--- src/rtl/core_pkg.sv ---
// Shared core definitions for the machine-mode trap sequencer:
// CSR addresses, interrupt cause codes, mstatus bit positions and
// the trap sequencer state encoding.
package core_pkg;

  localparam int unsigned CSR_ADDR_W   = 12;
  localparam int unsigned CAUSE_CODE_W = 4;

  // Machine-mode CSR write addresses
  localparam logic [CSR_ADDR_W-1:0] CSR_MSTATUS = 12'h300;
  localparam logic [CSR_ADDR_W-1:0] CSR_MEPC    = 12'h341;
  localparam logic [CSR_ADDR_W-1:0] CSR_MCAUSE  = 12'h342;
  localparam logic [CSR_ADDR_W-1:0] CSR_MTVAL   = 12'h343;

  // Interrupt cause codes (interrupt flag is carried separately in mcause MSB)
  localparam logic [CAUSE_CODE_W-1:0] IRQ_CODE_MEI = 4'd11;
  localparam logic [CAUSE_CODE_W-1:0] IRQ_CODE_MSI = 4'd3;
  localparam logic [CAUSE_CODE_W-1:0] IRQ_CODE_MTI = 4'd7;

  // mstatus bit positions
  localparam int unsigned MSTATUS_MIE    = 3;
  localparam int unsigned MSTATUS_MPIE   = 7;
  localparam int unsigned MSTATUS_MPP_LO = 11;
  localparam int unsigned MSTATUS_MPP_HI = 12;

  typedef enum logic [2:0] {
    IDLE     = 3'd0,
    W_MEPC   = 3'd1,
    W_MCAUSE = 3'd2,
    W_MTVAL  = 3'd3,
    W_MSTAT  = 3'd4,
    M_MSTAT  = 3'd5,
    REDIRECT = 3'd6
  } trap_state_t;

endpackage

--- src/rtl/irq_prioritizer.sv ---
// Fixed-priority interrupt selector: MEI over MSI over MTI.
// Ports:
//   pending  in  3  {eip, sip, tip}, already masked by mie
//   valid_c  out 1  any interrupt pending (combinational)
//   code_c   out 4  cause code of the winning interrupt (combinational)
module irq_prioritizer
  import core_pkg::*;
(
  input  logic [2:0]              pending,
  output logic                    valid_c,
  output logic [CAUSE_CODE_W-1:0] code_c
);

  // Priority encode; code is don't-care when nothing is pending
  always_comb begin
    valid_c = |pending;
    code_c  = IRQ_CODE_MEI;
    if (pending[2]) begin
      code_c = IRQ_CODE_MEI;
    end else if (pending[1]) begin
      code_c = IRQ_CODE_MSI;
    end else if (pending[0]) begin
      code_c = IRQ_CODE_MTI;
    end
  end

endmodule

--- src/rtl/trap_sequencer.sv ---
// Machine-mode trap / mret sequencer. On an exception, an enabled pending
// interrupt or a retiring mret it stalls and flushes the pipeline, issues
// the CSR updates one per cycle, then offers the new PC to fetch.
// Build option: define TRAP_MTVAL_EN to include the mtval write state;
// without it mtval is never written and trap latency is one cycle shorter.
// Ports:
//   clk, reset_n                 clock, async active-low reset
//   wb_retire, wb_next_pc        retiring slot and its successor PC
//   wb_exception, wb_ecause,
//   wb_epc, wb_tval              exception report from writeback
//   wb_mret                      retiring instruction is mret
//   irq_pending                  {eip, sip, tip}, masked by mie
//   mstatus                      current mstatus value
//   trap_vector, mret_vector     target PCs from the CSR unit
//   csr_we, csr_waddr, csr_wdata CSR write port
//   busy, flush, trap_taken      pipeline control / trap commit pulse
//   redirect_valid, redirect_pc,
//   redirect_ready               new-PC handshake with fetch
module trap_sequencer
  import core_pkg::*;
#(
  parameter int unsigned XLEN = 32
) (
  input  logic                  clk,
  input  logic                  reset_n,
  input  logic                  wb_retire,
  input  logic [XLEN-1:0]       wb_next_pc,
  input  logic                  wb_exception,
  input  logic [3:0]            wb_ecause,
  input  logic [XLEN-1:0]       wb_epc,
  input  logic [XLEN-1:0]       wb_tval,
  input  logic                  wb_mret,
  input  logic [2:0]            irq_pending,
  input  logic [XLEN-1:0]       mstatus,
  input  logic [XLEN-1:0]       trap_vector,
  input  logic [XLEN-1:0]       mret_vector,
  output logic                  csr_we,
  output logic [CSR_ADDR_W-1:0] csr_waddr,
  output logic [XLEN-1:0]       csr_wdata,
  output logic                  busy,
  output logic                  flush,
  output logic                  trap_taken,
  output logic                  redirect_valid,
  output logic [XLEN-1:0]       redirect_pc,
  input  logic                  redirect_ready
);

  trap_state_t state, state_n;

  logic [XLEN-1:0]       cause_q, cause_n;
`ifdef TRAP_MTVAL_EN
  logic [XLEN-1:0]       tval_q, tval_n;
`else
  logic                  unused_tval;
  assign unused_tval = ^wb_tval;
`endif

  logic                  csr_we_n;
  logic [CSR_ADDR_W-1:0] csr_waddr_n;
  logic [XLEN-1:0]       csr_wdata_n;
  logic                  busy_n;
  logic                  flush_n;
  logic                  trap_taken_n;
  logic                  redirect_valid_n;
  logic [XLEN-1:0]       redirect_pc_n;

  logic                    irq_valid_c;
  logic [CAUSE_CODE_W-1:0] irq_code_c;
  logic                    irq_take_c;
  logic [XLEN-1:0]         trap_mstatus_c;
  logic [XLEN-1:0]         mret_mstatus_c;

  irq_prioritizer u_irq_prioritizer (
    .pending (irq_pending),
    .valid_c (irq_valid_c),
    .code_c  (irq_code_c)
  );

  // Interrupts are only taken at an instruction boundary with MIE set
  assign irq_take_c = wb_retire && mstatus[MSTATUS_MIE] && irq_valid_c;

  // mstatus images written on trap entry and on mret
  always_comb begin
    trap_mstatus_c = mstatus;
    trap_mstatus_c[MSTATUS_MPIE] = mstatus[MSTATUS_MIE];
    trap_mstatus_c[MSTATUS_MIE]  = 1'b0;
    trap_mstatus_c[MSTATUS_MPP_HI:MSTATUS_MPP_LO] = 2'b11;

    mret_mstatus_c = mstatus;
    mret_mstatus_c[MSTATUS_MIE]  = mstatus[MSTATUS_MPIE];
    mret_mstatus_c[MSTATUS_MPIE] = 1'b1;
    mret_mstatus_c[MSTATUS_MPP_HI:MSTATUS_MPP_LO] = 2'b11;
  end

  // Next state and next registered outputs; outputs for a state are
  // computed on entry so they appear in the same cycle as the state.
  always_comb begin
    state_n          = state;
    cause_n          = cause_q;
`ifdef TRAP_MTVAL_EN
    tval_n           = tval_q;
`endif
    csr_we_n         = 1'b0;
    csr_waddr_n      = '0;
    csr_wdata_n      = '0;
    busy_n           = 1'b0;
    flush_n          = 1'b0;
    trap_taken_n     = 1'b0;
    redirect_valid_n = 1'b0;
    redirect_pc_n    = redirect_pc;

    unique case (state)
      IDLE: begin
        if (wb_exception) begin
          cause_n     = XLEN'(wb_ecause);
`ifdef TRAP_MTVAL_EN
          tval_n      = wb_tval;
`endif
          state_n     = W_MEPC;
          csr_we_n    = 1'b1;
          csr_waddr_n = CSR_MEPC;
          csr_wdata_n = wb_epc;
          busy_n      = 1'b1;
          flush_n     = 1'b1;
        end else if (irq_take_c) begin
          cause_n     = {1'b1, (XLEN-1)'(irq_code_c)};
`ifdef TRAP_MTVAL_EN
          tval_n      = '0;
`endif
          state_n     = W_MEPC;
          csr_we_n    = 1'b1;
          csr_waddr_n = CSR_MEPC;
          csr_wdata_n = wb_next_pc;
          busy_n      = 1'b1;
          flush_n     = 1'b1;
        end else if (wb_mret && wb_retire) begin
          state_n     = M_MSTAT;
          csr_we_n    = 1'b1;
          csr_waddr_n = CSR_MSTATUS;
          csr_wdata_n = mret_mstatus_c;
          busy_n      = 1'b1;
          flush_n     = 1'b1;
        end
      end

      W_MEPC: begin
        state_n     = W_MCAUSE;
        csr_we_n    = 1'b1;
        csr_waddr_n = CSR_MCAUSE;
        csr_wdata_n = cause_q;
        busy_n      = 1'b1;
      end

`ifdef TRAP_MTVAL_EN
      W_MCAUSE: begin
        state_n     = W_MTVAL;
        csr_we_n    = 1'b1;
        csr_waddr_n = CSR_MTVAL;
        csr_wdata_n = tval_q;
        busy_n      = 1'b1;
      end

      W_MTVAL: begin
        state_n      = W_MSTAT;
        csr_we_n     = 1'b1;
        csr_waddr_n  = CSR_MSTATUS;
        csr_wdata_n  = trap_mstatus_c;
        busy_n       = 1'b1;
        trap_taken_n = 1'b1;
      end
`else
      W_MCAUSE: begin
        state_n      = W_MSTAT;
        csr_we_n     = 1'b1;
        csr_waddr_n  = CSR_MSTATUS;
        csr_wdata_n  = trap_mstatus_c;
        busy_n       = 1'b1;
        trap_taken_n = 1'b1;
      end
`endif

      // mcause is already committed here, so a vectored trap_vector is valid
      W_MSTAT: begin
        state_n          = REDIRECT;
        busy_n           = 1'b1;
        redirect_valid_n = 1'b1;
        redirect_pc_n    = trap_vector;
      end

      M_MSTAT: begin
        state_n          = REDIRECT;
        busy_n           = 1'b1;
        redirect_valid_n = 1'b1;
        redirect_pc_n    = mret_vector;
      end

      // Hold the offer (pc is not resampled) until fetch accepts it
      REDIRECT: begin
        if (redirect_ready) begin
          state_n = IDLE;
        end else begin
          busy_n           = 1'b1;
          redirect_valid_n = 1'b1;
        end
      end

      default: begin
        state_n = IDLE;
      end
    endcase
  end

  // State and output registers
  always_ff @(posedge clk or negedge reset_n) begin
    if (!reset_n) begin
      state          <= IDLE;
      cause_q        <= '0;
`ifdef TRAP_MTVAL_EN
      tval_q         <= '0;
`endif
      csr_we         <= 1'b0;
      csr_waddr      <= '0;
      csr_wdata      <= '0;
      busy           <= 1'b0;
      flush          <= 1'b0;
      trap_taken     <= 1'b0;
      redirect_valid <= 1'b0;
      redirect_pc    <= '0;
    end else begin
      state          <= state_n;
      cause_q        <= cause_n;
`ifdef TRAP_MTVAL_EN
      tval_q         <= tval_n;
`endif
      csr_we         <= csr_we_n;
      csr_waddr      <= csr_waddr_n;
      csr_wdata      <= csr_wdata_n;
      busy           <= busy_n;
      flush          <= flush_n;
      trap_taken     <= trap_taken_n;
      redirect_valid <= redirect_valid_n;
      redirect_pc    <= redirect_pc_n;
    end
  end

endmodule

--- config.mk ---
export PLATFORM = ihp-sg13g2
export DESIGN_NAME = trap_sequencer
export DESIGN_NICKNAME = d
export VERILOG_FILES = /design/src/rtl/core_pkg.sv /design/src/rtl/irq_prioritizer.sv /design/src/rtl/trap_sequencer.sv
export SDC_FILE = /design/constraint.sdc
export NUM_CORES = 1
export LEC_CHECK = 0
export ABC_CLOCK_PERIOD_IN_PS = 1000
export BUFFER_PORTS_ARGS = -buffer_cell sg13g2_buf_2
export CORE_ASPECT_RATIO = 0.7
export CORE_MARGIN = 25
export CORE_UTILIZATION = 41
export CTS_CLUSTER_SIZE = 7
export DETAILED_ROUTE_END_ITERATION = 10
export GPL_TIMING_DRIVEN = 1
export PLACE_DENSITY_LB_ADDON = 0.1
export SLEW_MARGIN = 5
export SYNTH_ARGS = -nofsm -noshare
export SYNTH_HDL_FRONTEND = slang
export SYNTH_SLANG_ARGS = --single-unit
--- constraint.sdc ---
create_clock -name clk -period 1 [get_ports clk]
set_input_delay 0.15 -clock clk [delete_from_list [all_inputs] [get_ports clk]]
set_output_delay 0.15 -clock clk [all_outputs]
set_load 0.005 [all_outputs]
--- ihp-sg13g2_excerpts/config.mk ---
# From ihp-sg13g2/config.mk (excerpt)
# A value set with ?= is a default, which the design's own settings replace.
export DONT_USE_CELLS += \
sg13g2_lgcp_1 \
sg13g2_sighold \
sg13g2_slgcp_1 \
sg13g2_dfrbp_2
export MIN_ROUTING_LAYER    ?= Metal2
export MAX_ROUTING_LAYER    ?= Metal5
--- ihp-sg13g2_excerpts/tech.lef ---
# From ihp-sg13g2/lef/sg13g2_tech.lef (excerpt)
LAYER Metal2
  TYPE ROUTING ;
  DIRECTION VERTICAL ;
  PITCH 0.48 ;
  WIDTH 0.20 ;
END Metal2
LAYER Metal3
  TYPE ROUTING ;
  DIRECTION HORIZONTAL ;
  PITCH 0.42 ;
  WIDTH 0.20 ;
END Metal3
LAYER Metal4
  TYPE ROUTING ;
  DIRECTION VERTICAL ;
  PITCH 0.48 ;
  WIDTH 0.20 ;
END Metal4
LAYER Metal5
  TYPE ROUTING ;
  DIRECTION HORIZONTAL ;
  PITCH 0.42 ;
  WIDTH 0.20 ;
END Metal5
# From ihp-sg13g2/lef/sg13g2_stdcell.lef (excerpt)
SITE CoreSite
  CLASS CORE ;
  SIZE 0.48 BY 3.78 ;
END CoreSite
--- ihp-sg13g2_excerpts/setRC.tcl ---
# From ihp-sg13g2/setRC.tcl (excerpt)
# kohm/um and pF/um, for estimates until the routed wires are extracted.
set_layer_rc -layer Metal2 -resistance 2.53519E-03 -capacitance 1.69121E-04
set_layer_rc -layer Metal3 -resistance 1.54329E-03 -capacitance 1.82832E-04
set_layer_rc -layer Metal4 -resistance 6.31424E-04 -capacitance 1.66454E-04
set_layer_rc -layer Metal5 -resistance 6.84051E-04 -capacitance 8.57431E-05
set_wire_rc -signal -resistance 2.07259E-03 -capacitance 1.73072E-04
set_wire_rc -clock -resistance 2.48603E-03 -capacitance 1.44812E-04
--- ihp-sg13g2_excerpts/cells.lib ---
/* An excerpt, not the whole library; the values are those that the flow read. It holds, for a
   selection of cell families, the type with the most instances after synthesis of run 1. Some cells
   of the worst setup path after synthesis of run 1 are included. Some of that path's arcs have
   their delay table, in full. The other tables are samples, cut to their first index points. Other
   cells, attributes and tables are omitted. */
/* ihp-sg13g2/lib/sg13g2_stdcell_typ_1p20V_25C.lib */
library (sg13g2_stdcell_typ_1p20V_25C) {
  delay_model : table_lookup;
  capacitive_load_unit (1,pf);
  leakage_power_unit : "1pW";
  time_unit : "1ns";
  voltage_unit : "1V";
  input_threshold_pct_fall : 50;
  input_threshold_pct_rise : 50;
  nom_temperature : 25;
  nom_voltage : 1.2;
  output_threshold_pct_fall : 50;
  output_threshold_pct_rise : 50;
  slew_lower_threshold_pct_fall : 20;
  slew_lower_threshold_pct_rise : 20;
  slew_upper_threshold_pct_fall : 80;
  slew_upper_threshold_pct_rise : 80;
  operating_conditions (sg13g2_stdcell_typ_1p20V_25C) {
    process : 1;
    temperature : 25;
    voltage : 1.2;
  }
  lu_table_template (TIMING_DELAY_7x7ds1) {
    variable_1 : input_net_transition;
    variable_2 : total_output_net_capacitance;
  }
  power_lut_template (passive_POWER_7x1ds1) {
    variable_1 : input_transition_time;
  }
  cell (sg13g2_a21oi_1) {
    area : 9.072;
    cell_leakage_power : 114.477;
    pin (Y) {
      direction : "output";
      function : "!((A1*A2)+B1)";
    }
    pin (A1) {
      direction : "input";
      capacitance : 0.00301392;
      rise_capacitance : 0.00298592;
      fall_capacitance : 0.00304192;
    }
    pin (A2) {
      direction : "input";
      capacitance : 0.00304949;
      rise_capacitance : 0.00309582;
      fall_capacitance : 0.00300316;
    }
    pin (B1) {
      direction : "input";
      capacitance : 0.00287829;
      rise_capacitance : 0.0029488;
      fall_capacitance : 0.00280779;
    }
  }
  cell (sg13g2_buf_1) {
    area : 7.2576;
    cell_leakage_power : 110.317;
    pin (X) {
      direction : "output";
      function : "A";
    }
    pin (A) {
      direction : "input";
      capacitance : 0.00226339;
      rise_capacitance : 0.00229273;
      fall_capacitance : 0.00223405;
    }
  }
  cell (sg13g2_buf_4) {
    area : 14.5152;
    pin (X) {
      direction : "output";
      function : "A";
      timing () {
        related_pin : "A";
        timing_sense : positive_unate;
        timing_type : combinational;
        cell_fall (TIMING_DELAY_7x7ds1) {
          index_1 ("0.0186, 0.0966, 0.174, 0.3294, 0.6408, 1.263, 2.5074");
          index_2 ("0.001, 0.0936, 0.156, 0.2592, 0.432, 0.72, 1.2");
          values ( \
            "0.0624446, 0.126646, 0.162059, 0.219971, 0.3164, 0.47678, 0.744084", \
            "0.0998451, 0.165055, 0.200625, 0.258456, 0.354944, 0.515315, 0.782426", \
            "0.124525, 0.191821, 0.227359, 0.285247, 0.381483, 0.541902, 0.809068", \
            "0.159644, 0.231784, 0.267445, 0.325087, 0.421314, 0.581694, 0.848629", \
            "0.206049, 0.287523, 0.324136, 0.381138, 0.476863, 0.636349, 0.903047", \
            "0.260422, 0.356317, 0.393672, 0.451581, 0.546171, 0.704788, 0.970741", \
            "0.316414, 0.433542, 0.476436, 0.536923, 0.632485, 0.792146, 1.05667" \
          );
        }
      }
    }
    pin (A) {
      direction : "input";
      capacitance : 0.00370215;
      rise_capacitance : 0.0038592;
      fall_capacitance : 0.00354511;
    }
  }
  cell (sg13g2_dfrbpq_1) {
    area : 48.9888;
    cell_leakage_power : 510.516;
    pin (Q) {
      direction : "output";
      function : "IQ";
    }
    pin (CLK) {
      direction : "input";
      capacitance : 0.00276968;
      rise_capacitance : 0.00296935;
      fall_capacitance : 0.00253673;
      internal_power () {
        rise_power (passive_POWER_7x1ds1) {
          index_1 ("0.0186, 0.0966");
          values ( \
            "0.0110468, 0.0106605" \
          );
        }
      }
    }
    pin (D) {
      direction : "input";
      capacitance : 0.00141962;
      rise_capacitance : 0.00140953;
      fall_capacitance : 0.00142972;
    }
    pin (RESET_B) {
      direction : "input";
      capacitance : 0.00508666;
      rise_capacitance : 0.00509659;
      fall_capacitance : 0.00507838;
    }
    ff (IQ,IQN) {
      clear : "RESET_B'";
      clocked_on : "CLK";
      next_state : "D";
    }
  }
  cell (sg13g2_nor2_1) {
    area : 7.2576;
    cell_leakage_power : 82.9235;
    pin (Y) {
      direction : "output";
      function : "!(A+B)";
    }
    pin (A) {
      direction : "input";
      capacitance : 0.00304068;
      rise_capacitance : 0.00301218;
      fall_capacitance : 0.00306918;
    }
    pin (B) {
      direction : "input";
      capacitance : 0.00291906;
      rise_capacitance : 0.00299277;
      fall_capacitance : 0.00284534;
    }
  }
  cell (sg13g2_o21ai_1) {
    area : 9.072;
    cell_leakage_power : 126.64;
    pin (Y) {
      direction : "output";
      function : "!((A1+A2)*B1)";
      timing () {
        related_pin : "A1";
        timing_sense : negative_unate;
        timing_type : combinational;
        cell_rise (TIMING_DELAY_7x7ds1) {
          index_1 ("0.0186, 0.0966, 0.174, 0.3294, 0.6408, 1.263, 2.5074");
          index_2 ("0.001, 0.0234, 0.039, 0.0648, 0.108, 0.18, 0.3");
          values ( \
            "0.0668415, 0.223627, 0.330984, 0.508018, 0.804765, 1.29807, 2.12143", \
            "0.0953483, 0.256032, 0.363672, 0.540956, 0.837477, 1.33134, 2.15476", \
            "0.113884, 0.283765, 0.391799, 0.569293, 0.86581, 1.36012, 2.18272", \
            "0.14018, 0.334521, 0.447091, 0.626565, 0.923634, 1.41808, 2.24234", \
            "0.177062, 0.419033, 0.545726, 0.737104, 1.04045, 1.5361, 2.35958", \
            "0.230108, 0.545586, 0.69841, 0.92049, 1.25197, 1.76604, 2.59242", \
            "0.311662, 0.729801, 0.929623, 1.20332, 1.59581, 2.17108, 3.04503" \
          );
        }
      }
    }
    pin (A1) {
      direction : "input";
      capacitance : 0.00337155;
      rise_capacitance : 0.00346418;
      fall_capacitance : 0.00327892;
    }
    pin (A2) {
      direction : "input";
      capacitance : 0.0033406;
      rise_capacitance : 0.00352754;
      fall_capacitance : 0.00315366;
    }
    pin (B1) {
      direction : "input";
      capacitance : 0.00320963;
      rise_capacitance : 0.00329962;
      fall_capacitance : 0.00311964;
    }
  }
  cell (sg13g2_or3_1) {
    area : 12.7008;
    pin (X) {
      direction : "output";
      function : "(A+B+C)";
      timing () {
        related_pin : "A";
        timing_sense : positive_unate;
        timing_type : combinational;
        cell_fall (TIMING_DELAY_7x7ds1) {
          index_1 ("0.0186, 0.0966, 0.174, 0.3294, 0.6408, 1.263, 2.5074");
          index_2 ("0.001, 0.0234, 0.039, 0.0648, 0.108, 0.18, 0.3");
          values ( \
            "0.132965, 0.207909, 0.245782, 0.305111, 0.401713, 0.561634, 0.828192", \
            "0.159973, 0.235072, 0.273302, 0.332383, 0.429097, 0.589222, 0.855583", \
            "0.178827, 0.255109, 0.293378, 0.352727, 0.449475, 0.60967, 0.876495", \
            "0.206622, 0.286128, 0.324857, 0.384753, 0.481679, 0.642128, 0.908467", \
            "0.24427, 0.330144, 0.37013, 0.430836, 0.528326, 0.689079, 0.955634", \
            "0.289258, 0.387902, 0.430569, 0.492616, 0.591322, 0.751431, 1.01868", \
            "0.342983, 0.462711, 0.511699, 0.57969, 0.682165, 0.843963, 1.11106" \
          );
        }
      }
    }
    pin (A) {
      direction : "input";
      capacitance : 0.00259423;
      rise_capacitance : 0.00260481;
      fall_capacitance : 0.00258366;
    }
    pin (B) {
      direction : "input";
      capacitance : 0.00252763;
      rise_capacitance : 0.00256438;
      fall_capacitance : 0.00249088;
    }
    pin (C) {
      direction : "input";
      capacitance : 0.00240308;
      rise_capacitance : 0.00249939;
      fall_capacitance : 0.00230678;
    }
  }
}
==> Word level (Yosys, flattened, before mapping) <==
Index checks and enable logic that the tools add are counted.
{ "classes": {"n_addsub": 0, "mul": 0, "div_mod_pow": 0, "order_cmp": 0, "eq_ne": 7, "shift": 0, "mux": 28, "bitwise_logic": 0, "reduce_logical": 12} }
{ "ops": {"columns": ["op", "count"], "rows": [
  ["32-bit two-way mux", 5],
  ["32-bit case mux with 3 select lines", 1],
  ["32-bit case mux with 2 select lines", 1],
  ["10-bit two-way mux", 3],
  ["10-bit case mux with 3 select lines", 1],
  ["3-bit case mux with 5 select lines", 1],
  ["3-bit two-way mux", 4],
  ["4-bit two-way mux", 3],
  ["3-bit == test (second input constant)", 3],
  ["1-bit two-way mux", 6],
  ["4-bit != test (second input constant)", 1],
  ["1-bit case mux with 2 select lines", 2],
  ["2-bit AND reduction", 2],
  ["2-bit nonzero test", 2],
  ["2-bit OR reduction", 2],
  ["4-bit OR reduction", 1],
  ["3-bit by 1-bit == test with 1-bit output (second input constant)", 1],
  ["3-bit by 2-bit == test with 1-bit output (second input constant)", 1],
  ["1-bit logical AND", 3],
  ["3-bit logical NOT", 1],
  ["1-bit case mux with 3 select lines", 1],
  ["3-bit OR reduction", 1],
  ["2-bit != test (second input constant)", 1]
]} }
{ "word_totals": {"reg_bits": 116, "latchBits": 0, "ramBits": 0, "rom_bits": 0, "wordCells": 57, "n_memories": 0} }

==> Logic depth before layout (Yosys ltp) <==
Gate-level depths: netlist of run 1.
{ "depth": {"ltp_word": 5, "mapped_depth": 7, "ltp_nobuf": 4} }

==> Cells and area by module <==
Synthesis of run 1 repeated with hierarchy kept, for this count alone.
{ "hier_totals": {"cells_unflattened": 471, "area_unflattened_um2": 7554.7} }
{ "modules_own_cells": {"columns": ["mod", "instances", "cells_each", "area_per_inst_um2", "seq_area_each_um2"], "rows": [
  ["trap_sequencer", 1, 463, 7489.4, 3919.1],
  ["irq_prioritizer", 1, 8, 65.3, 0.0]
]} }

==> Worst setup path after synthesis of run 1 <==
Ideal clock, no wire load.
{ "synth_timing": {"path_type": "in2reg", "start": "input irq_pending[0]", "end": "register csr_wdata[19]", "t_arrival_ps": 855, "required_ps": 883, "slack_ps": 28, "path_stages": 7, "cell_sequence": "or3_1 -> buf_4 -> a21o_1 -> buf_4 -> buf_8 -> o21ai_1 -> a21o_1"} }
{ "synth_via": {"elab_chain_cells": 5} }
{ "synth_rtl": {"columns": ["item", "line_no", "text"], "rows": [
  ["start: declaration", "trap_sequencer.sv:33", "input logic [2:0] irq_pending,"],
  ["3-bit OR reduction", "irq_prioritizer.sv:16", "valid_c = |pending;"],
  ["1-bit logical AND", "trap_sequencer.sv:80", "assign irq_take_c = wb_retire && mstatus[MSTATUS_MIE] && irq_valid_c;"],
  ["32-bit two-way mux", "trap_sequencer.sv:125", "end else if (irq_take_c) begin"],
  ["32-bit two-way mux", "trap_sequencer.sv:114", "if (wb_exception) begin"],
  ["32-bit case mux with 3 select lines", "trap_sequencer.sv:112", "unique case (state)"],
  ["net csr_wdata_n[19]", "trap_sequencer.sv:60", "logic [XLEN-1:0] csr_wdata_n;"],
  ["end signal: assignment", "trap_sequencer.sv:237", "csr_wdata <= csr_wdata_n;"],
  ["end: declaration", "trap_sequencer.sv:39", "output logic [XLEN-1:0] csr_wdata,"]
]} }
The timed path passes the listed nets, and every way through them passes these cells.
A chain may end at the register's enable or synchronous reset.

==> Worst setup path in the final report of run 1 <==
{ "layout_timing": {"start": "register state[0]", "end": "register cause_q[0]"} }
{ "layout_via": {"elab_chain_cells": 2} }
{ "layout_rtl": {"columns": ["item", "line_no", "text"], "rows": [
  ["start: declaration", "trap_sequencer.sv:48", "trap_state_t state, state_n;"],
  ["start signal: assignment", "trap_sequencer.sv:230", "state <= state_n;"],
  ["3-bit logical NOT", "trap_sequencer.sv:112", null],
  ["2-bit AND reduction (no line)", null, null],
  ["end signal: assignment", "trap_sequencer.sv:231", "cause_q <= cause_n;"],
  ["end: declaration", "trap_sequencer.sv:50", "logic [XLEN-1:0] cause_q, cause_n;"]
]} }
No other way between the ends.

==> The excerpt's cells in the synthesized netlist of run 1 <==
{ "synth_cell_usage": {"columns": ["lib_cell", "count", "area_um2"], "rows": [
  ["a21oi_1", 97, 880.0],
  ["dfrbpq_1", 80, 3919.1],
  ["o21ai_1", 66, 598.8],
  ["nor2_1", 38, 275.8],
  ["buf_1", 35, 254.0],
  ["buf_4", 8, 116.1],
  ["or3_1", 1, 12.7],
  ["types not in the excerpt (19)", 145, 1474.8],
  ["all cells", 470, 7531.2]
]} }

==> Slew, load and delay along the worst setup path after synthesis of run 1 <==
Ideal clock, no wire load.
{ "synth_path_start": {"path_type": "in2reg", "input_arrival_ns": 0.1500} }
{ "synth_path_arcs": {"columns": ["lib_cell", "arc", "edges", "input_slew_ns", "load_pF", "cell_delay_ns", "out_arrival_ns"], "rows": [
  ["or3_1", "A -> X", "fall -> fall", 0.0000, 0.0036, 0.1350, 0.2850],
  ["buf_4", "A -> X", "fall -> fall", 0.0358, 0.0302, 0.0910, 0.3760],
  ["a21o_1", "A2 -> X", "fall -> fall", 0.0381, 0.0036, 0.1157, 0.4918],
  ["buf_4", "A -> X", "fall -> fall", 0.0299, 0.0300, 0.0880, 0.5798],
  ["buf_8", "A -> X", "fall -> fall", 0.0378, 0.0328, 0.0834, 0.6632],
  ["o21ai_1", "A1 -> Y", "fall -> rise", 0.0284, 0.0028, 0.0834, 0.7466],
  ["a21o_1", "A2 -> X", "rise -> rise", 0.0721, 0.0014, 0.1088, 0.8553]
]} }
{ "synth_capture": {"t_arrival_ns": 0.8553, "required_ns": 0.8834, "slack_ns": 0.0280} }

==> results of run 1 <==
## final cells by class
cell class,instances,area [µm²],area share
sequential,80,3920,0.346
timing repair buffer,357,3440,0.304
multi-input combinational,332,3120,0.275
clock buffer,17,749,0.0662
tie,7,50.8,0.00449
inverter,8,43.5,0.00384
## kinds of logic (layout without fill, tap and decap cells)
kind of cell    count (synthesis)  after routing
compound gates                205            205
simple gates                  127            127
flops                          80             80
buf+inv                        57            382
other cells                     1              7
## state kept, by name, indices dropped and copies added, names as in the netlist
| register | cells |
|---|---|
| busy | 1 |
| csr_waddr | 4 |
| flush | 1 |
| csr_wdata | 32 |
| trap_taken | 1 |
| redirect_pc | 32 |
| cause_q | 5 |
| redirect_valid | 1 |
| state | 3 |
## critical path, delay by kind of cell, from the launching register on
kind            cells  cell delay (ps)
flops               1              190
compound gates      1               50
simple gates        2              260
buf+inv             4              380
## layer usage
layer | vias to the layer above | GRT usage
Metal4 | 0 | 0.00193
Metal2 | 1995 | 0.223
Metal1 | 2364 | -
Metal5 | - | 0
Metal3 | 100 | 0.143
## worst paths after layout
check / startpoint / endpoint / slack, ps
setup / recovery: state[0] / cause_q[0] / -20
max in group asynchronous: reset_n / redirect_pc[18] / 570
hold / removal: mstatus[5] / csr_wdata[5] / 40
hold reg to reg: cause_q[31] / cause_q[31] / 300
setup reg to reg: state[0] / cause_q[0] / -20
min in group asynchronous: reset_n / redirect_pc[13] / 130
## per-stage QoR
stage | setup WS (ps) | util | power [mW] | hold WS, ps
6_report | -15.9 | 0.641 | 15.3 | 38.7
5_1_grt | -84.3 | 0.641 | 16.1 | 12.7
4_1_cts | 5.87 | 0.631 | 15.1 | 2.17
3_5_place_dp | -106 | 0.588 | 11.7 | 286
3_3_place_gp | -71.5 | 0.588 | 11.5 | 282
2_1_floorplan | 28.0 | - | 8.98 | 247
## cells in the final DEF (no fill, tap or decap)
master,count
o21ai_1,66
a221oi_1,5
nand2_2,2
dfrbpq_1,78
dlygate4sd3_1,1
nand3_1,26
nand2b_1,6
nor3_2,1
or2_1,5
tielo,7
or3_1,1
nor2_2,1
and3_1,2
dfrbpq_2,2
nor2b_1,36
nor2_1,37
a22oi_1,9
a21o_1,27
or4_1,1
and2_2,1
and2_1,2
a21oi_2,1
buf_16,17
nand3b_1,1
buf_2,272
buf_8,17
buf_1,60
inv_1,8
nand2_1,5
buf_4,7
a21oi_1,97
## power breakdown
| part | switching [mW] | total [mW] | internal (mW) |
|---|---|---|---|
| clock | 1.02 | 3.41 | 2.39 |
| sequential | 0.364 | 6.74 | 6.38 |
| combinational | 2.55 | 5.11 | 2.57 |
## repair_timing
item                                    CTS  global route
pin swaps                                 1            17
hold buffers                              0             1
gates resized for setup                   3            13
hold endpoints to repair                  0             1
endpoints found under the setup margin    5            45
setup buffers                             1            11
==> metrics.log, run 1 <==
INFO  metric ys_dominant_reg_cell = dfrbpq_1
INFO  metric clock_tree.buffer_depth = 2
INFO  metric power_per_cell_area = 1350 nW/µm²
INFO  metric grt_first_pass_wirelength = 34400 µm
INFO  metric maxCapViolations = 0
INFO  metric layout_min_cycle_time = 1020 ps
INFO  metric synth_cell_types = 26
INFO  metric timing.critical_path.arrival = 1180 ps
INFO  metric critPathLaunchType = flip-flop
INFO  metric synth-compound-area-share = 0.266
INFO  metric setup_tns = -15.9 ps
INFO  metric cell_area_after_placement = 10400 µm²
INFO  metric wl_metal2 = between 10000 and 15000 µm
INFO  metric grtUsageTotal = 0.0898
INFO  metric synth_sequential_area_ratio = 0.520
INFO  metric grt_antenna_before_repair = 0
INFO  metric vdd.ir_drop.worst = 13500 µV
INFO  metric area_growth_syn_to_layout = 50.4%
INFO  metric first_pass_detailed_route_iteration_total = 4
INFO  metric core.rowCount = 29
INFO  metric layoutNonFillerInstCount = roughly 800
INFO  metric outcome = finished with violations
INFO  metric rsz0062_at_grt = true
INFO  metric die-width = 212 µm
INFO  metric slew_headroom = 0.908
INFO  metric finalCritPeriodShare = 1.02
INFO  metric worstPathCellList = nor3_2, buf_8, buf_2, buf_8, and2_2, buf_1, a22oi_1
INFO  metric cts_tree = built
INFO  metric vias = 4459
INFO  metric floorplan.core_area = 17700 µm²
INFO  metric drt-vias-per-instance = 5.57
INFO  metric postLayoutCellArea = 11300 µm²
INFO  metric remaining_drc_errors = 0
INFO  metric yosysWarnings = 1
INFO  metric final_ws_setup = -15.9 ps
INFO  metric cp_slowest_cell = dfrbpq_2
INFO  metric final_slew_viol_count = 0
INFO  metric power.leakage = 484 nW
INFO  metric pins_over_their_fanout_limit = 1
INFO  metric fmax = 984 MHz
INFO  metric wl_metal4 = 546 µm
INFO  metric cts.htree.levels = 4
INFO  metric synth.ff_latch_count = 80
INFO  metric highest-signal-layer = Metal4
INFO  metric routed-wl-metal3 = 10200 µm
INFO  metric clock_tree.root_cell = buf_8
INFO  metric synth_top_area_cell = dfrbpq_1
INFO  metric cp.required = approximately 1200 ps
INFO  metric synthCells = 470
INFO  metric setup.worst_path.end_class = flip-flop
INFO  metric synth_simple_gate_area_share = 0.146
INFO  metric clkSinkCount = 80
INFO  metric filler_instances = between 900 and 1000
INFO  metric antenna_cells_inserted = 0
INFO  metric netlist_area = 7530 µm²
INFO  metric drtAntennaViolNets = 0
INFO  metric place_hpwl = 19900 µm
INFO  metric synth_most_common_cell = a21oi_1
INFO  metric finalSetupViolations = 1
INFO  metric via_count_of_the_first_global_routing_pass = 4745
INFO  metric well_tap_count = 0
INFO  metric worstSkewPairLatency = just under 300 ps
INFO  metric clkSlewWorstSetupHoldPaths = 30 ps
INFO  metric cpPeakStageDelay = ~190 ps
INFO  metric failed_checks = max-fanout violations, negative setup slack
INFO  metric num-nets-final = 1008
INFO  metric avgRoutedWirePerCell = 29.5 µm
INFO  metric crit_fanout = 8
INFO  metric max_slew.worst_pin.slew = between 200 and 250 ps
INFO  metric critPathMostFrequentCell = buf_8
INFO  metric place.gp.congestion = just under 0.6
INFO  metric critical_path_class = reg -> reg
INFO  metric dr.first_iter.drc_count = 313
INFO  metric combinational_family_with_the_most_area_after_synthesis = compound AO/OA/AOI/OAI gates
INFO  metric drt-total-wl = 23600 µm
INFO  metric rr_worst_depth = 7
INFO  metric synth_area_leaders = dfrbpq_1 (52%), a21oi_1 (12%), o21ai_1 (8.0%)
INFO  metric num_io_pins = 286
INFO  metric tritoncts.num_buffers = 17
INFO  metric synth_xor_xnor_area_share = 0
INFO  metric yosys-top-cells-count = a21oi_1 (97), dfrbpq_1 (80), o21ai_1 (66)
INFO  metric synth_top_area_share = 0.520
INFO  metric inst_count_dp = around 770
INFO  metric effective_utilization_at_floorplan = 0.426
INFO  metric worst_hold_path.num_cells = 2
INFO  metric port_buffers = 244
INFO  metric die_height = 163 µm
INFO  metric largest_net_degree_at_the_start_of_global_routing = 17
INFO  metric mux_contribution_to_synthesized_area = 0
INFO  metric drive_gt1_frac = 0.401
INFO  metric worst_clock_skew = 3.02 ps
INFO  metric fp.dieArea = 34600 µm²
INFO  metric synth_area_per_cell = 16.0 µm²
INFO  metric hold_violations = 0
INFO  metric hold_path.class = in -> reg
INFO  metric total_gr_overflow = 0
No activity file was read; power rests on OpenSTA's default activity.
==> run 2, diff against run 1 <==
--- a/config.mk
+++ b/config.mk
@@ -12,9 +12,10 @@
 export CORE_UTILIZATION = 41
 export CTS_CLUSTER_SIZE = 7
 export DETAILED_ROUTE_END_ITERATION = 10
-export GPL_TIMING_DRIVEN = 1
+export GPL_TIMING_DRIVEN = 0
 export PLACE_DENSITY_LB_ADDON = 0.1
 export SLEW_MARGIN = 5
 export SYNTH_ARGS = -nofsm -noshare
 export SYNTH_HDL_FRONTEND = slang
+export SYNTH_HIERARCHICAL = 1
 export SYNTH_SLANG_ARGS = --single-unit
==> metrics.log, run 2 <==
INFO  metric place_hpwl = roughly 22000 µm
INFO  metric num-nets-final = between 1000 and 1500
INFO  metric synth_area_leaders = dfrbpq_1 (52%), a21oi_1 (11%), o21ai_1 (7.6%)
INFO  metric outcome = finished with violations
INFO  metric cell_area_after_placement = 10200 µm²
INFO  metric die_height = 164 µm
INFO  metric critical_path_class = reg -> reg
INFO  metric biggestRegsByFlops = csr_wdata x32, redirect_pc x32, cause_q x5
INFO  metric drtAntennaViolNets = 0
INFO  metric synth_top_area_share = 0.519
INFO  metric synth.ff_latch_count = 80
INFO  metric first_pass_detailed_route_iteration_total = 4
INFO  metric timing.critical_path.arrival = 1260 ps
INFO  metric remaining_drc_errors = 0
INFO  metric globalRoutemetal4Util = 0.00309
INFO  metric vdd.ir_drop.worst = 13200 µV
INFO  metric slew_headroom = 0.894
INFO  metric quantity_of_hold_fixing_buffers_added_after_cts = 0
INFO  metric worst_hold_slack = 35.4 ps
INFO  metric mostFrequentLayoutCells = buf_2 (257), dfrbpq_1 (78), a21oi_1 (69), buf_1 (65), o21ai_1 (63)
INFO  metric hold_violations = 0
INFO  metric drive_gt1_frac = 0.463
INFO  metric netlist_area = 7560 µm²
INFO  metric worst_clock_skew = 3.53 ps
INFO  metric core.rowCount = 29
INFO  metric antenna_cells_inserted = 0
INFO  metric well_tap_count = 0
INFO  metric filler_instances = 871
INFO  metric avgRoutedWirePerCell = ~33 µm
INFO  metric floorplan.core_area = 17700 µm²
INFO  metric synth_cell_types = 26
INFO  metric utilization_of_the_core_after_routing = 0.695
INFO  metric clkSinkCount = 80
INFO  metric synth_top_area_cell = dfrbpq_1
INFO  metric synth_area_per_cell = approximately 16 µm²
INFO  metric fp.dieArea = 34700 µm²
INFO  metric clkSlewWorstSetupHoldPaths = 30 ps
INFO  metric largest_net_degree_at_the_start_of_global_routing = 17
INFO  metric setup.worst_path.end_class = flip-flop
INFO  metric yosys-top-cells-count = a21oi_1 (90), dfrbpq_1 (80), nor2_1 (63), o21ai_1 (63), nor2b_1 (37)
INFO  metric final_ws_setup = -81.2 ps
INFO  metric drt-total-wl = 27300 µm
INFO  metric area_growth_syn_to_layout = 63.1%
INFO  metric top_usage_layer = Metal2
INFO  metric hold_path.class = in -> reg
INFO  metric synth_sequential_area_ratio = 0.519
INFO  metric fmax = 925 MHz
INFO  metric groute.layer.metal2.usage = 0.241
INFO  metric pins_over_their_fanout_limit = 1
INFO  metric rsz0062_at_grt = true
INFO  metric critPathLaunchType = flip-flop
INFO  metric drt-vias-per-instance = between 5 and 6
INFO  metric vias = 4740
INFO  metric cp.required = 1180 ps
INFO  metric ys_dominant_reg_cell = dfrbpq_1
INFO  metric finalCritPeriodShare = 1.08
INFO  metric finalSetupViolations = 25
INFO  metric failed_checks = max-fanout violations, negative setup slack
INFO  metric worstSkewPairLatency = 290 ps
INFO  metric clock_tree.root_cell = buf_8
INFO  metric postLayoutCellArea = 12300 µm²
INFO  metric layout_commonest_cell = buf_2
INFO  metric cts.htree.levels = 4
INFO  metric clock_tree.buffer_depth = 2
INFO  metric layout_min_cycle_time = between 1000 and 1500 ps
INFO  metric tritoncts.num_buffers = 17
INFO  metric die-width = 212 µm
INFO  metric max_slew.worst_pin.slew = 266 ps
INFO  metric synthCells = 471
INFO  metric place.gp.congestion = ~0.58
INFO  metric via_count_of_the_first_global_routing_pass = 4927
INFO  metric grtUsageTotal = 0.100
INFO  metric total_gr_overflow = 0
INFO  metric globalRoutemetal3Util = 0.166
INFO  metric num_io_pins = approximately 290
INFO  metric grt_first_pass_wirelength = 38000 µm
INFO  metric grt_antenna_before_repair = 0
INFO  metric final_slew_viol_count = 0
INFO  metric power_per_cell_area = roughly 1400 nW/µm²
INFO  metric synth_most_common_cell = a21oi_1
INFO  metric port_buffers = 243
INFO  metric crit_fanout = 6
INFO  metric cts_tree = built
INFO  metric maxCapViolations = 0
INFO  metric dr.first_iter.drc_count = approximately 320
INFO  metric effective_utilization_at_floorplan = 0.426
INFO  metric yosysWarnings = 4
INFO  metric power.leakage = 456 nW
[run 2: final timing paths]
| kind | slack, ps | depth (start not counted) | start | endpoint |
|---|---|---|---|---|
| worst max-delay path | -80 | 9 | state[0] | csr_wdata[14] |
| worst min-delay path | 40 | 3 | mstatus[3] | csr_wdata[7] |
| worst max register to register | -80 | 9 | state[0] | csr_wdata[14] |
| worst min register to register | 300 | 2 | redirect_pc[6] | redirect_pc[6] |
| max in group asynchronous | 70 | 5 | reset_n | csr_wdata[7] |
| min in group asynchronous | 270 | 2 | reset_n | redirect_pc[3] |
[run 2: timing repair]
| action | in CTS | in global routing |
|---|---|---|
| setup endpoints to repair | 76 | 78 |
| setup buffers | 23 | 11 |
| hold endpoints to repair | 0 | 0 |
| resized for setup | 101 | 77 |
| pin swaps | 40 | 30 |
[run 2: cell type report]
type / count / area [µm²] / share of cell area
timing repair buffer: 324 / 3420 / 0.277
buffer: 49 / 826 / 0.0670
multi-input combinational: 335 / 3320 / 0.270
sequential: 80 / 3920 / 0.318
inverter: 4 / 21.8 / 0.00177
tie: 9 / 65.3 / 0.00530
clock buffer: 17 / 749 / 0.0608
[run 2: through the flow]
step	instances	setup TNS, ps	total power [mW]	setup slack, ps
finish	818	-1220	17.5	-81.2
global route	818	-3340	18.3	-137
CTS	809	-3540	16.5	-119
detailed placement	769	-34040	11.5	-544
global placement	721	-40360	11.1	-455
floorplan	478	0	9.07	2.24
[run 2: per-layer routing]
layer | wire length [µm] | vias up | part of all wire
Metal3 | 12200 | 121 | 0.45
Metal5 | 68 | - | 0.0025
Metal4 | 774 | 3 | 0.028
Metal1 | - | 2379 | -
Metal2 | 14200 | 2237 | 0.52
[run 2: critical path, cell delays in order, from the launching register on]
cell and delay, ps:
dfrbpq_1 180, buf_8 80, nor3_2 120, buf_8 120, buf_16 80, buf_16 70
o21ai_1 60, buf_1 90, nor2_1 80, a21o_1 90
[run 2: kinds of logic (layout without fill, tap and decap cells)]
| logic type | after synthesis | count (layout) | synth area share |
|---|---|---|---|
| AO/OA/AOI/OAI | 195 | 195 | 0.253 |
| AND/OR/NAND/NOR | 137 | 137 | 0.151 |
| buffers and inverters | 54 | 394 | 0.0689 |
| flip-flops | 80 | 80 | 0.519 |
| other | 2 | 9 | 0.00192 |
| multiplexers | 3 | 3 | 0.00721 |
[run 2: power by group]
group | switching [mW] | internal, mW
Sequential | 0.421 | 6.40
Combinational | 3.14 | 4.05
Clock | 1.06 | 2.39
==> run 3, diff against run 2 <==
==> constraint.sdc (replaced) <==
create_clock -name clk -period 1 [get_ports clk]
set_input_delay 0.05 -clock clk [delete_from_list [all_inputs] [get_ports clk]]
set_output_delay 0.05 -clock clk [all_outputs]
set_load 0.005 [all_outputs]
==> metrics.log, run 3 (synthesis gave the netlist of run 2 again) <==
INFO  metric grt_first_pass_wirelength = 40700 µm
INFO  metric cpPeakStageDelay = 180 ps
INFO  metric tritoncts.num_buffers = 17
INFO  metric slew_headroom = 0.894
INFO  metric grt_antenna_before_repair = 0
INFO  metric dr.first_iter.drc_count = 339
INFO  metric place.gp.congestion = 0.587
INFO  metric finalSetupViolations = 56
INFO  metric critical_path_class = reg -> reg
INFO  metric fp.dieArea = 34700 µm²
INFO  metric worst_path_dominant_cell_family = buffers and inverters
INFO  metric hold_path.class = in -> reg
INFO  metric rr_worst_depth = 8
INFO  metric worstSkewPairLatency = 300 ps
INFO  metric filler_instances = between 700 and 800
INFO  metric worst_hold_path.num_cells = 4
INFO  metric effective_utilization_at_floorplan = 0.426
INFO  metric cell_area_after_placement = 10200 µm²
INFO  metric final_ws_setup = -67.6 ps
INFO  metric area_used_by_sequential_logic_in_the_layout = between 3000 and 4000 µm²
INFO  metric place_hpwl = roughly 22000 µm
INFO  metric area_of_combinational_cells_with_multiple_inputs = 3200 µm²
INFO  metric area_growth_syn_to_layout = 77.3%
INFO  metric crit_fanout = 7
INFO  metric regToRegSetupSlack = -70 ps
INFO  metric reg2reg_end = csr_wdata[15]
INFO  metric fmax = between 900 and 1000 MHz
INFO  metric vias = 5257
INFO  metric grtUsageTotal = 0.107
INFO  metric timing.critical_path.arrival = 1240 ps
INFO  metric drt-total-wl = 29000 µm
INFO  metric power_per_cell_area = 1260 nW/µm²
INFO  metric first_pass_detailed_route_iteration_total = 5
INFO  metric maxCapViolations = 0
INFO  metric setup.worst_path.end_class = flip-flop
INFO  metric biggestRegsByFlops = csr_wdata x32, redirect_pc x32, cause_q x5
INFO  metric finalCritPeriodShare = 1.07
INFO  metric post-layout-total-power = between 15 and 20 mW
INFO  metric mostFrequentLayoutCells = buf_2 (263), dlygate4sd3_1 (96), a21oi_1 (81), dfrbpq_1 (78), o21ai_1 (63)
INFO  metric avgRoutedWirePerCell = 31.9 µm
INFO  metric worstPathCellList = buf_8, nor3_2, buf_2, buf_2, buf_8, o21ai_1, o21ai_1, a21o_1
INFO  metric cp_slowest_cell = dfrbpq_1
INFO  metric worst_clock_skew = approximately 2.9 ps
INFO  metric failed_checks = max-fanout violations, negative setup slack
INFO  metric via_count_of_the_first_global_routing_pass = ~5300
INFO  metric pre_cts_slack = -543 ps
INFO  metric postLayoutCellArea = between 10000 and 15000 µm²
INFO  metric worst_hold_slack = between 10 and 15 ps
INFO  metric clkSlewWorstSetupHoldPaths = 30 ps
INFO  metric drive_gt1_frac = 0.386
INFO  metric clkSinkCount = 80
INFO  metric utilization_of_the_core_after_routing = 0.756
INFO  metric outcome = finished with violations
INFO  metric num-nets-final = 1116
INFO  metric cts.htree.levels = 4
INFO  metric die_height = 164 µm
INFO  metric die-width = 212 µm
INFO  metric num_io_pins = 286
INFO  metric vdd.ir_drop.worst = 17800 µV
INFO  metric port_buffers = 243
INFO  metric drtAntennaViolNets = 0
INFO  metric final_slew_viol_count = 0
INFO  metric layout_commonest_cell = buf_2
INFO  metric critPathLaunchType = flip-flop
INFO  metric hp-start = trap_vector[17]
INFO  metric core.rowCount = 29
INFO  metric total_gr_overflow = 0
INFO  metric pins_over_their_fanout_limit = 1
INFO  metric max_slew.worst_pin.slew = 265 ps
INFO  metric clock_tree.buffer_depth = 2
INFO  metric hold_violations = 0
INFO  metric remaining_drc_errors = 0
INFO  metric antenna_cells_inserted = 0
INFO  metric power.leakage = 421 nW
INFO  metric layout_min_cycle_time = approximately 1100 ps
INFO  metric cts_tree = built
INFO  metric well_tap_count = 0
INFO  metric floorplan.core_area = 17700 µm²
INFO  metric largest_net_degree_at_the_start_of_global_routing = 17
INFO  metric rsz0062_at_grt = true
INFO  metric path_buf_inv = 4
INFO  metric clock_tree.root_cell = buf_8
INFO  metric worstReg2RegStart = state[0]
INFO  metric cp.required = between 1000 and 1500 ps
INFO  metric timing.hold.worst_endpoint = redirect_pc[17]
INFO  metric drt-vias-per-instance = 5.78
[run 3: cell types whose count changed in the layout (fill, tap and decap cells not counted), moves of 8 or more]
| cell | delta |
|---|---|
| a21oi_1 | +12 |
| a21oi_2 | -12 |
| buf_16 | -12 |
| buf_8 | +8 |
| dlygate4sd3_1 | +96 |
| nor2_1 | +17 |
| nor2_2 | -17 |
[run 3: layer usage]
metal	up-vias	wire length (µm)	global-route usage
Metal5	-	0	0
Metal4	0	1320	0.00129
Metal3	206	12600	0.170
Metal2	2495	15100	0.267
Metal1	2556	-	-
[run 3: worst max-delay path by stage]
stage | cells past startpoint | from | end | slack (ps)
after floorplan | 9 | irq_pending[1] | csr_wdata[13] | 60
after global placement | 1 | reset_n | csr_waddr[0] | -340
after detailed placement | 6 | reset_n | csr_wdata[0] | -540
after CTS | 9 | state[2] | csr_wdata[10] | -130
after global routing | 8 | state[0] | csr_wdata[19] | -150
final | 8 | state[0] | csr_wdata[15] | -70
[run 3: area by class of cell]
type                    count  area share
tie cells                   9     0.00488
multi-input cells         335       0.239
inverters                   4     0.00163
repair buffers            416       0.358
clock buffers              17      0.0559
flip-flops and latches     80       0.293
plain buffers              48      0.0479
[run 3: where the power goes]
group / switching, mW / internal, mW
Clock: 1.06 / 2.39
Sequential: 0.394 / 6.40
Combinational: 2.97 / 3.64
[run 3: tightest hold or removal path, delay by kind of cell]
family	cells	cell delay, ps
AO/OA/AOI/OAI	2	100
buffers and inverters	1	50
AND/OR/NAND/NOR	1	60
[run 3: timing repair]
action | 4_1_cts | 5_1_grt
cloned | 0 | 0
hold buffers | 81 | 15
pin swaps | 24 | 23
gates resized for setup | 89 | 49
setup endpoints to repair | 84 | 72
setup buffers | 20 | 13
endpoints found under the hold margin | 68 | 13
[run 3: per-stage QoR]
| step | TNS, ps | std cells |
|---|---|---|
| 6_report | -1440 | 909 |
| 3_3_place_gp | -29300 | 721 |
| 5_1_grt | -5800 | 909 |
| 4_1_cts | -4390 | 886 |
| 2_1_floorplan | 0 | 478 |
| 3_5_place_dp | -31030 | 769 |
